$ cat config.mk
export PLATFORM = ihp-sg13g2
export DESIGN_NAME = uart_rx_sampler
export DESIGN_NICKNAME = d
export VERILOG_FILES = /design/src/rtl/uart_rx_sampler.sv
export SDC_FILE = /design/constraint.sdc
export NUM_CORES = 1
export LEC_CHECK = 0
export ABC_AREA = 1
export BUFFER_PORTS_ARGS = -buffer_cell sg13g2_buf_2
export CAP_MARGIN = 20
export CORE_UTILIZATION = 31
export CTS_CLUSTER_SIZE = 5
export DETAILED_ROUTE_END_ITERATION = 10
export PLACE_DENSITY_LB_ADDON = 0.12
export REMOVE_ABC_BUFFERS = 1
export SLEW_MARGIN = 10
export SYNTH_ARGS = -nofsm -noshare
export SYNTH_HDL_FRONTEND = slang
export SYNTH_SLANG_ARGS = --single-unit
$ cat constraint.sdc
create_clock -name clk_i -period 2.92 [get_ports clk_i]
set_clock_uncertainty 0.15 [all_clocks]
set_input_delay 0.292 -clock clk_i [delete_from_list [all_inputs] [get_ports clk_i]]
set_output_delay 0.292 -clock clk_i [all_outputs]
set_load 0.1 [all_outputs]
$ cat src/rtl/uart_rx_sampler.sv
// uart_rx_sampler
//   Serial front end of the UART receive path. rx_i is synchronised, a start
//   bit is qualified at mid-bit, then every data/parity/stop bit is sampled at
//   mid-period using a runtime clocks-per-bit divider. Each completed frame
//   updates dout_o; good frames raise a single-cycle rx_done_tick_o.
//
//   Optional feature macro: UART_RX_PARITY_EN
//     defined   : start + DATA_BITS + parity + stop, parity_odd_i selects odd/even
//     undefined : start + DATA_BITS + stop, parity_err_o stays 0
module uart_rx_sampler #(
    parameter int DATA_BITS   = 8,
    parameter int SYNC_STAGES = 2
) (
    input  logic                 clk_i,
    input  logic                 rstn_i,
    input  logic                 rx_i,
    input  logic [15:0]          baud_div,
    input  logic                 parity_odd_i,
    output logic [DATA_BITS-1:0] dout_o,
    output logic                 rx_done_tick_o,
    output logic                 frame_err_o,
    output logic                 parity_err_o,
    output logic                 busy_o
);

    localparam logic [2:0] LAST_IDX = 3'(DATA_BITS - 1);

    typedef enum logic [2:0] {
        IDLE      = 3'd0,
        START     = 3'd1,
        DATA      = 3'd2,
        PARITY    = 3'd3,
        STOP      = 3'd4,
        WAIT_IDLE = 3'd5
    } state_t;

    // ------------------------------------------------------------------
    // Input synchroniser; flops come out of reset high (idle line) so a
    // reset never looks like a start bit.
    // ------------------------------------------------------------------
    logic [SYNC_STAGES-1:0] sync_reg;
    logic                   rxs;

    generate
        for (genvar gi = 0; gi < SYNC_STAGES; gi++) begin : g_sync
            // One synchroniser stage: stage 0 takes the raw line, others chain.
            always_ff @(posedge clk_i or negedge rstn_i) begin
                if (!rstn_i) begin
                    sync_reg[gi] <= 1'b1;
                end else if (gi == 0) begin
                    sync_reg[gi] <= rx_i;
                end else begin
                    sync_reg[gi] <= sync_reg[(gi > 0) ? gi - 1 : 0];
                end
            end
        end
    endgenerate

    assign rxs = sync_reg[SYNC_STAGES-1];

    // ------------------------------------------------------------------
    // FSM and datapath state
    // ------------------------------------------------------------------
    state_t                 state_reg, state_next;
    logic [15:0]            cnt_reg, cnt_next;
    logic [15:0]            div_reg, div_next;
    logic [2:0]             idx_reg, idx_next;
    logic [DATA_BITS-1:0]   shift_reg, shift_next;
    logic [DATA_BITS-1:0]   dout_reg, dout_next;
    logic                   par_bad_reg, par_bad_next;
    logic                   done_reg, done_next;
    logic                   ferr_reg, ferr_next;
    logic                   perr_reg, perr_next;

    logic [15:0]            half_m1;
    logic                   bit_end;

    // Start bit is checked half a bit in; every later bit one full bit apart.
    assign half_m1 = (div_reg >> 1) - 16'd1;
    assign bit_end = (cnt_reg == div_reg - 16'd1);

`ifndef UART_RX_PARITY_EN
    logic unused_parity_odd;
    assign unused_parity_odd = parity_odd_i;
`endif

    // State and datapath registers; reset discards any partial frame.
    always_ff @(posedge clk_i or negedge rstn_i) begin
        if (!rstn_i) begin
            state_reg   <= IDLE;
            cnt_reg     <= '0;
            div_reg     <= '0;
            idx_reg     <= '0;
            shift_reg   <= '0;
            dout_reg    <= '0;
            par_bad_reg <= 1'b0;
            done_reg    <= 1'b0;
            ferr_reg    <= 1'b0;
            perr_reg    <= 1'b0;
        end else begin
            state_reg   <= state_next;
            cnt_reg     <= cnt_next;
            div_reg     <= div_next;
            idx_reg     <= idx_next;
            shift_reg   <= shift_next;
            dout_reg    <= dout_next;
            par_bad_reg <= par_bad_next;
            done_reg    <= done_next;
            ferr_reg    <= ferr_next;
            perr_reg    <= perr_next;
        end
    end

    // Next-state, bit sampling and pulse generation.
    always_comb begin
        state_next   = state_reg;
        cnt_next     = cnt_reg;
        div_next     = div_reg;
        idx_next     = idx_reg;
        shift_next   = shift_reg;
        dout_next    = dout_reg;
        par_bad_next = par_bad_reg;
        done_next    = 1'b0;
        ferr_next    = 1'b0;
        perr_next    = 1'b0;

        case (state_reg)
            IDLE: begin
                cnt_next = '0;
                // Dividers below 4 leave no room for a mid-bit sample.
                if (!rxs && (baud_div >= 16'd4)) begin
                    state_next   = START;
                    div_next     = baud_div;
                    par_bad_next = 1'b0;
                end
            end

            START: begin
                if (cnt_reg == half_m1) begin
                    cnt_next   = '0;
                    idx_next   = '0;
                    // A line that is high again mid-start was only a glitch.
                    state_next = rxs ? IDLE : DATA;
                end else begin
                    cnt_next = cnt_reg + 16'd1;
                end
            end

            DATA: begin
                if (bit_end) begin
                    cnt_next   = '0;
                    // LSB arrives first, so new bits enter at the top.
                    shift_next = {rxs, shift_reg[DATA_BITS-1:1]};
                    idx_next   = idx_reg + 3'd1;
                    if (idx_reg == LAST_IDX) begin
`ifdef UART_RX_PARITY_EN
                        state_next = PARITY;
`else
                        state_next = STOP;
`endif
                    end
                end else begin
                    cnt_next = cnt_reg + 16'd1;
                end
            end

`ifdef UART_RX_PARITY_EN
            PARITY: begin
                if (bit_end) begin
                    cnt_next     = '0;
                    // XOR of data and parity bit must equal 1 for odd, 0 for even.
                    par_bad_next = ((^shift_reg) ^ rxs) != parity_odd_i;
                    state_next   = STOP;
                end else begin
                    cnt_next = cnt_reg + 16'd1;
                end
            end
`endif

            STOP: begin
                if (bit_end) begin
                    cnt_next  = '0;
                    dout_next = shift_reg;
`ifdef UART_RX_PARITY_EN
                    perr_next = par_bad_reg;
`endif
                    if (rxs) begin
                        done_next  = !par_bad_reg;
                        state_next = IDLE;
                    end else begin
                        // Low stop bit: wait for the line to recover before
                        // hunting for another start edge.
                        ferr_next  = 1'b1;
                        state_next = WAIT_IDLE;
                    end
                end else begin
                    cnt_next = cnt_reg + 16'd1;
                end
            end

            WAIT_IDLE: begin
                cnt_next = '0;
                if (rxs) begin
                    state_next = IDLE;
                end
            end

            default: begin
                state_next = IDLE;
                cnt_next   = '0;
            end
        endcase
    end

    assign dout_o         = dout_reg;
    assign rx_done_tick_o = done_reg;
    assign frame_err_o    = ferr_reg;
    assign parity_err_o   = perr_reg;
    assign busy_o         = (state_reg != IDLE);

endmodule

==> flow_summary.toml <==
[outcome]
outcome = "finished with violations"
violations = "fanout limit"

[clock_tree]
htree_levels = 4
hold_buffers = 1
insertion_delay_ns = 0.29
cts_buffers = 17
tritoncts = "built"
clock_path_buffers = 2
cts_setup_buffers = 0
postCtsResizedCells = 0
clock_sinks = 58
cts_root_buf = "buf_8"
clk_pin_slew_ns = 0.03

[placement]
placed_cell_area_um2 = 6420
dpl.cell_count = 457
io_buffers = 29
hpwlAfterDp_mm = 8.22
gp_congestion = 0.450

[sta]
min_period_over_period_pct = 84.4
drv_fanout = 1
final_hold_viol_count = 0
max_freq_mhz = 406
rsz0062_at_grt = "no"
setup_tns_ns = 0
whs_ns = 0.0405
relSlewSlack_pct = 80.1
worst_pin_slew_ns = 0.498
fin_crit_ns = 2.46
finalSetupViolations = 0
maxSlewViolCount = 0

[critical_path]
crit_fanout = 6
r2r_setup_slack_ns = 0.46
crit_path_end_kind = "flip-flop"
cp.arrival_ns = 2.48
cp_num_buf_inv = 1
slowest_delay_ns = 0.26
critPathRequiredTime_ns = 2.93
cp-start-kind = "flip-flop"
path_class = "flip-flop to flip-flop"
critPathSlowestCell = "nand3_1"
cp_cell_sequence = "nor2_2 -> nand4_1 -> nor3_2 -> nand4_1 -> nor3_2 -> nand3_1 -> nand2_1 -> nand2_1 -> nand2_2 -> nand2_2 -> nor2_2 -> nand3_1 -> buf_1 -> nor2_1 -> a21oi_1"
crit_family = "simple AND/OR/NAND/NOR gates"

[finish]
regArea_um2 = 2840
final_core_util_pct = 37.9
area_delta_synth_final_pct = 18.0
fillCellCount = 1217
final_area_um2 = 7220
fin_cells = 481
drive_gt1_share_pct = 15.6
nets = 497
multi_input_area_um2 = 2830
antenna_cells = 0

[die]
taps = 0
coreArea_um2 = 19100
io-pin-count = 32
start_util_pct = 32.1
die_x_um = 176
die_area_um2 = 30800
fp.dieH_um = 176
placementRows = 36

[grt]
grt_pass1_vias = 2824
grt_use_total_pct = 4.95
grt_max_degree = 17
grt_pass1_wl_mm = 17.3
antenna_found_initial = 0
gr-total-overflow = 0

[yosys]
synthMostInstantiatedCell = "nor2_1"
ys_seq_elements = 58
synth_top_cell_area_share_pct = 46.4
yosys_warnings = 1
ys.flop_type = "dfrbpq_1"
synth_common_cells = "nor2_1 (74), dfrbpq_1 (58), nand2_1 (54)"
synthCells = 412
synthDistinctLibCells = 28
syn-cell-area_um2 = 6120
syn_area_per_cell_um2 = 14.9
yosys.area.top_type = "dfrbpq_1"
ys_seq_area_share_pct = 46.4
synthTopCellsByArea = "dfrbpq_1 (46%), xnor2_1 (9.0%), nor2_1 (8.8%), nand2_1 (6.4%), a21oi_1 (5.2%)"

[power]
pwr-share-comb_pct = 22.3
swShare_pct = 26.4
power_leakage_uw = 0.779
p_switching_uw = 853
p_int_uw = 2370
clock_power_share_pct = 35.2
p_per_area_nw_per_um2 = 447
max-vdd-ir-drop_mv = 3.44
seq_power_share_pct = 42.5

[routing]
first_iter_violations = 90
dr.pass1.iters = 4
vias = 2659
metal2Wirelength_mm = 5.83
vias_per_cell = 5.53
drc = 0
wl_per_cell_um = 21.7
wl_metal4_um = 154
postRouteAntennaNets = 0
drt_wl_total_mm = 10.5
metal3_length_mm = 4.44

[run]
max_cap_viol_count = 0

[worst_hold_path]
hp-class = "input pin to flip-flop"
-- per-layer routing --
metal	track usage (%)	part of all wire, %	vias up
Metal3	7.70	42	10
Metal5	0	0.27	-
Metal2	12.7	56	1144
Metal4	0	1.5	2
Metal1	-	-	1503
-- stage by stage --
step	worst slack (ns)	total power, µW
finish	0.456	3230
global route	0.173	3400
CTS	0.426	3260
detailed placement	0.438	2110
global placement	0.460	2110
floorplan	0.361	1910
-- logic make-up after synthesis --
group | share of synthesized area (%)
other cells | 0.119
simple gates | 27.5
flops | 46.4
buf+inv | 7.17
xor+xnor | 9.96
mux | 1.22
compound gates | 7.59
-- cells in the final DEF (no fill, tap or decap) --
master	count
buf_1	23
buf_4	2
buf_8	1
dlygate4sd3_1	1
nand3_1	16
nor2b_1	3
dfrbpq_1	58
nor3_2	11
nor3_1	9
xor2_1	4
buf_16	16
mux2_2	1
nor2_1	74
mux2_1	3
nand2_1	54
xnor2_1	38
o21ai_1	13
nand2_2	5
and2_1	1
nor4_1	4
buf_2	30
inv_2	1
inv_1	55
nand3b_1	2
a21oi_2	2
nor2_2	6
nand2b_1	3
a21oi_1	35
tielo	1
nand4_1	9
-- final timing paths --
check                            start      endpoint  cells past startpoint
min in group asynchronous       rstn_i    idx_reg[2]                      1
max reg2reg                 div_reg[2]  shift_reg[2]                     15
min reg2reg                sync_reg[0]           rxs                      0
max                         div_reg[2]  shift_reg[2]                     15
min                        baud_div[1]    div_reg[1]                      3
max in group asynchronous       rstn_i    div_reg[2]                      3
-- worst register-to-register path: stages (launching register included) --
cell and delay, ns:
dfrbpq_1 0.23, nor2_2 0.13, nand4_1 0.15, nor3_2 0.14, nand4_1 0.21, nor3_2 0.24
nand3_1 0.20, nand2_1 0.07, nand2_1 0.07, nand2_2 0.05, nand2_2 0.05, nor2_2 0.07
nand3_1 0.26, buf_1 0.19, nor2_1 0.08, a21oi_1 0.05
-- power groups by stage --
stage,registers (µW),clock network (µW),logic [µW]
floorplan,1350,0,559
global placement,1380,0,727
detailed placement,1380,0,729
CTS,1370,1150,734
global route,1390,1190,821
finish,1370,1140,721
-- cell type report --
| cell class | instances | area share (%) |
|---|---|---|
| multi-input combinational | 293 | 39.2 |
| tie | 1 | 0.100 |
| inverter | 50 | 3.79 |
| clock buffer | 17 | 10.4 |
| timing repair buffer | 56 | 6.71 |
| sequential | 58 | 39.3 |
| clock inverter | 6 | 0.452 |
Note: power is estimated with default switching activity, not from simulation.
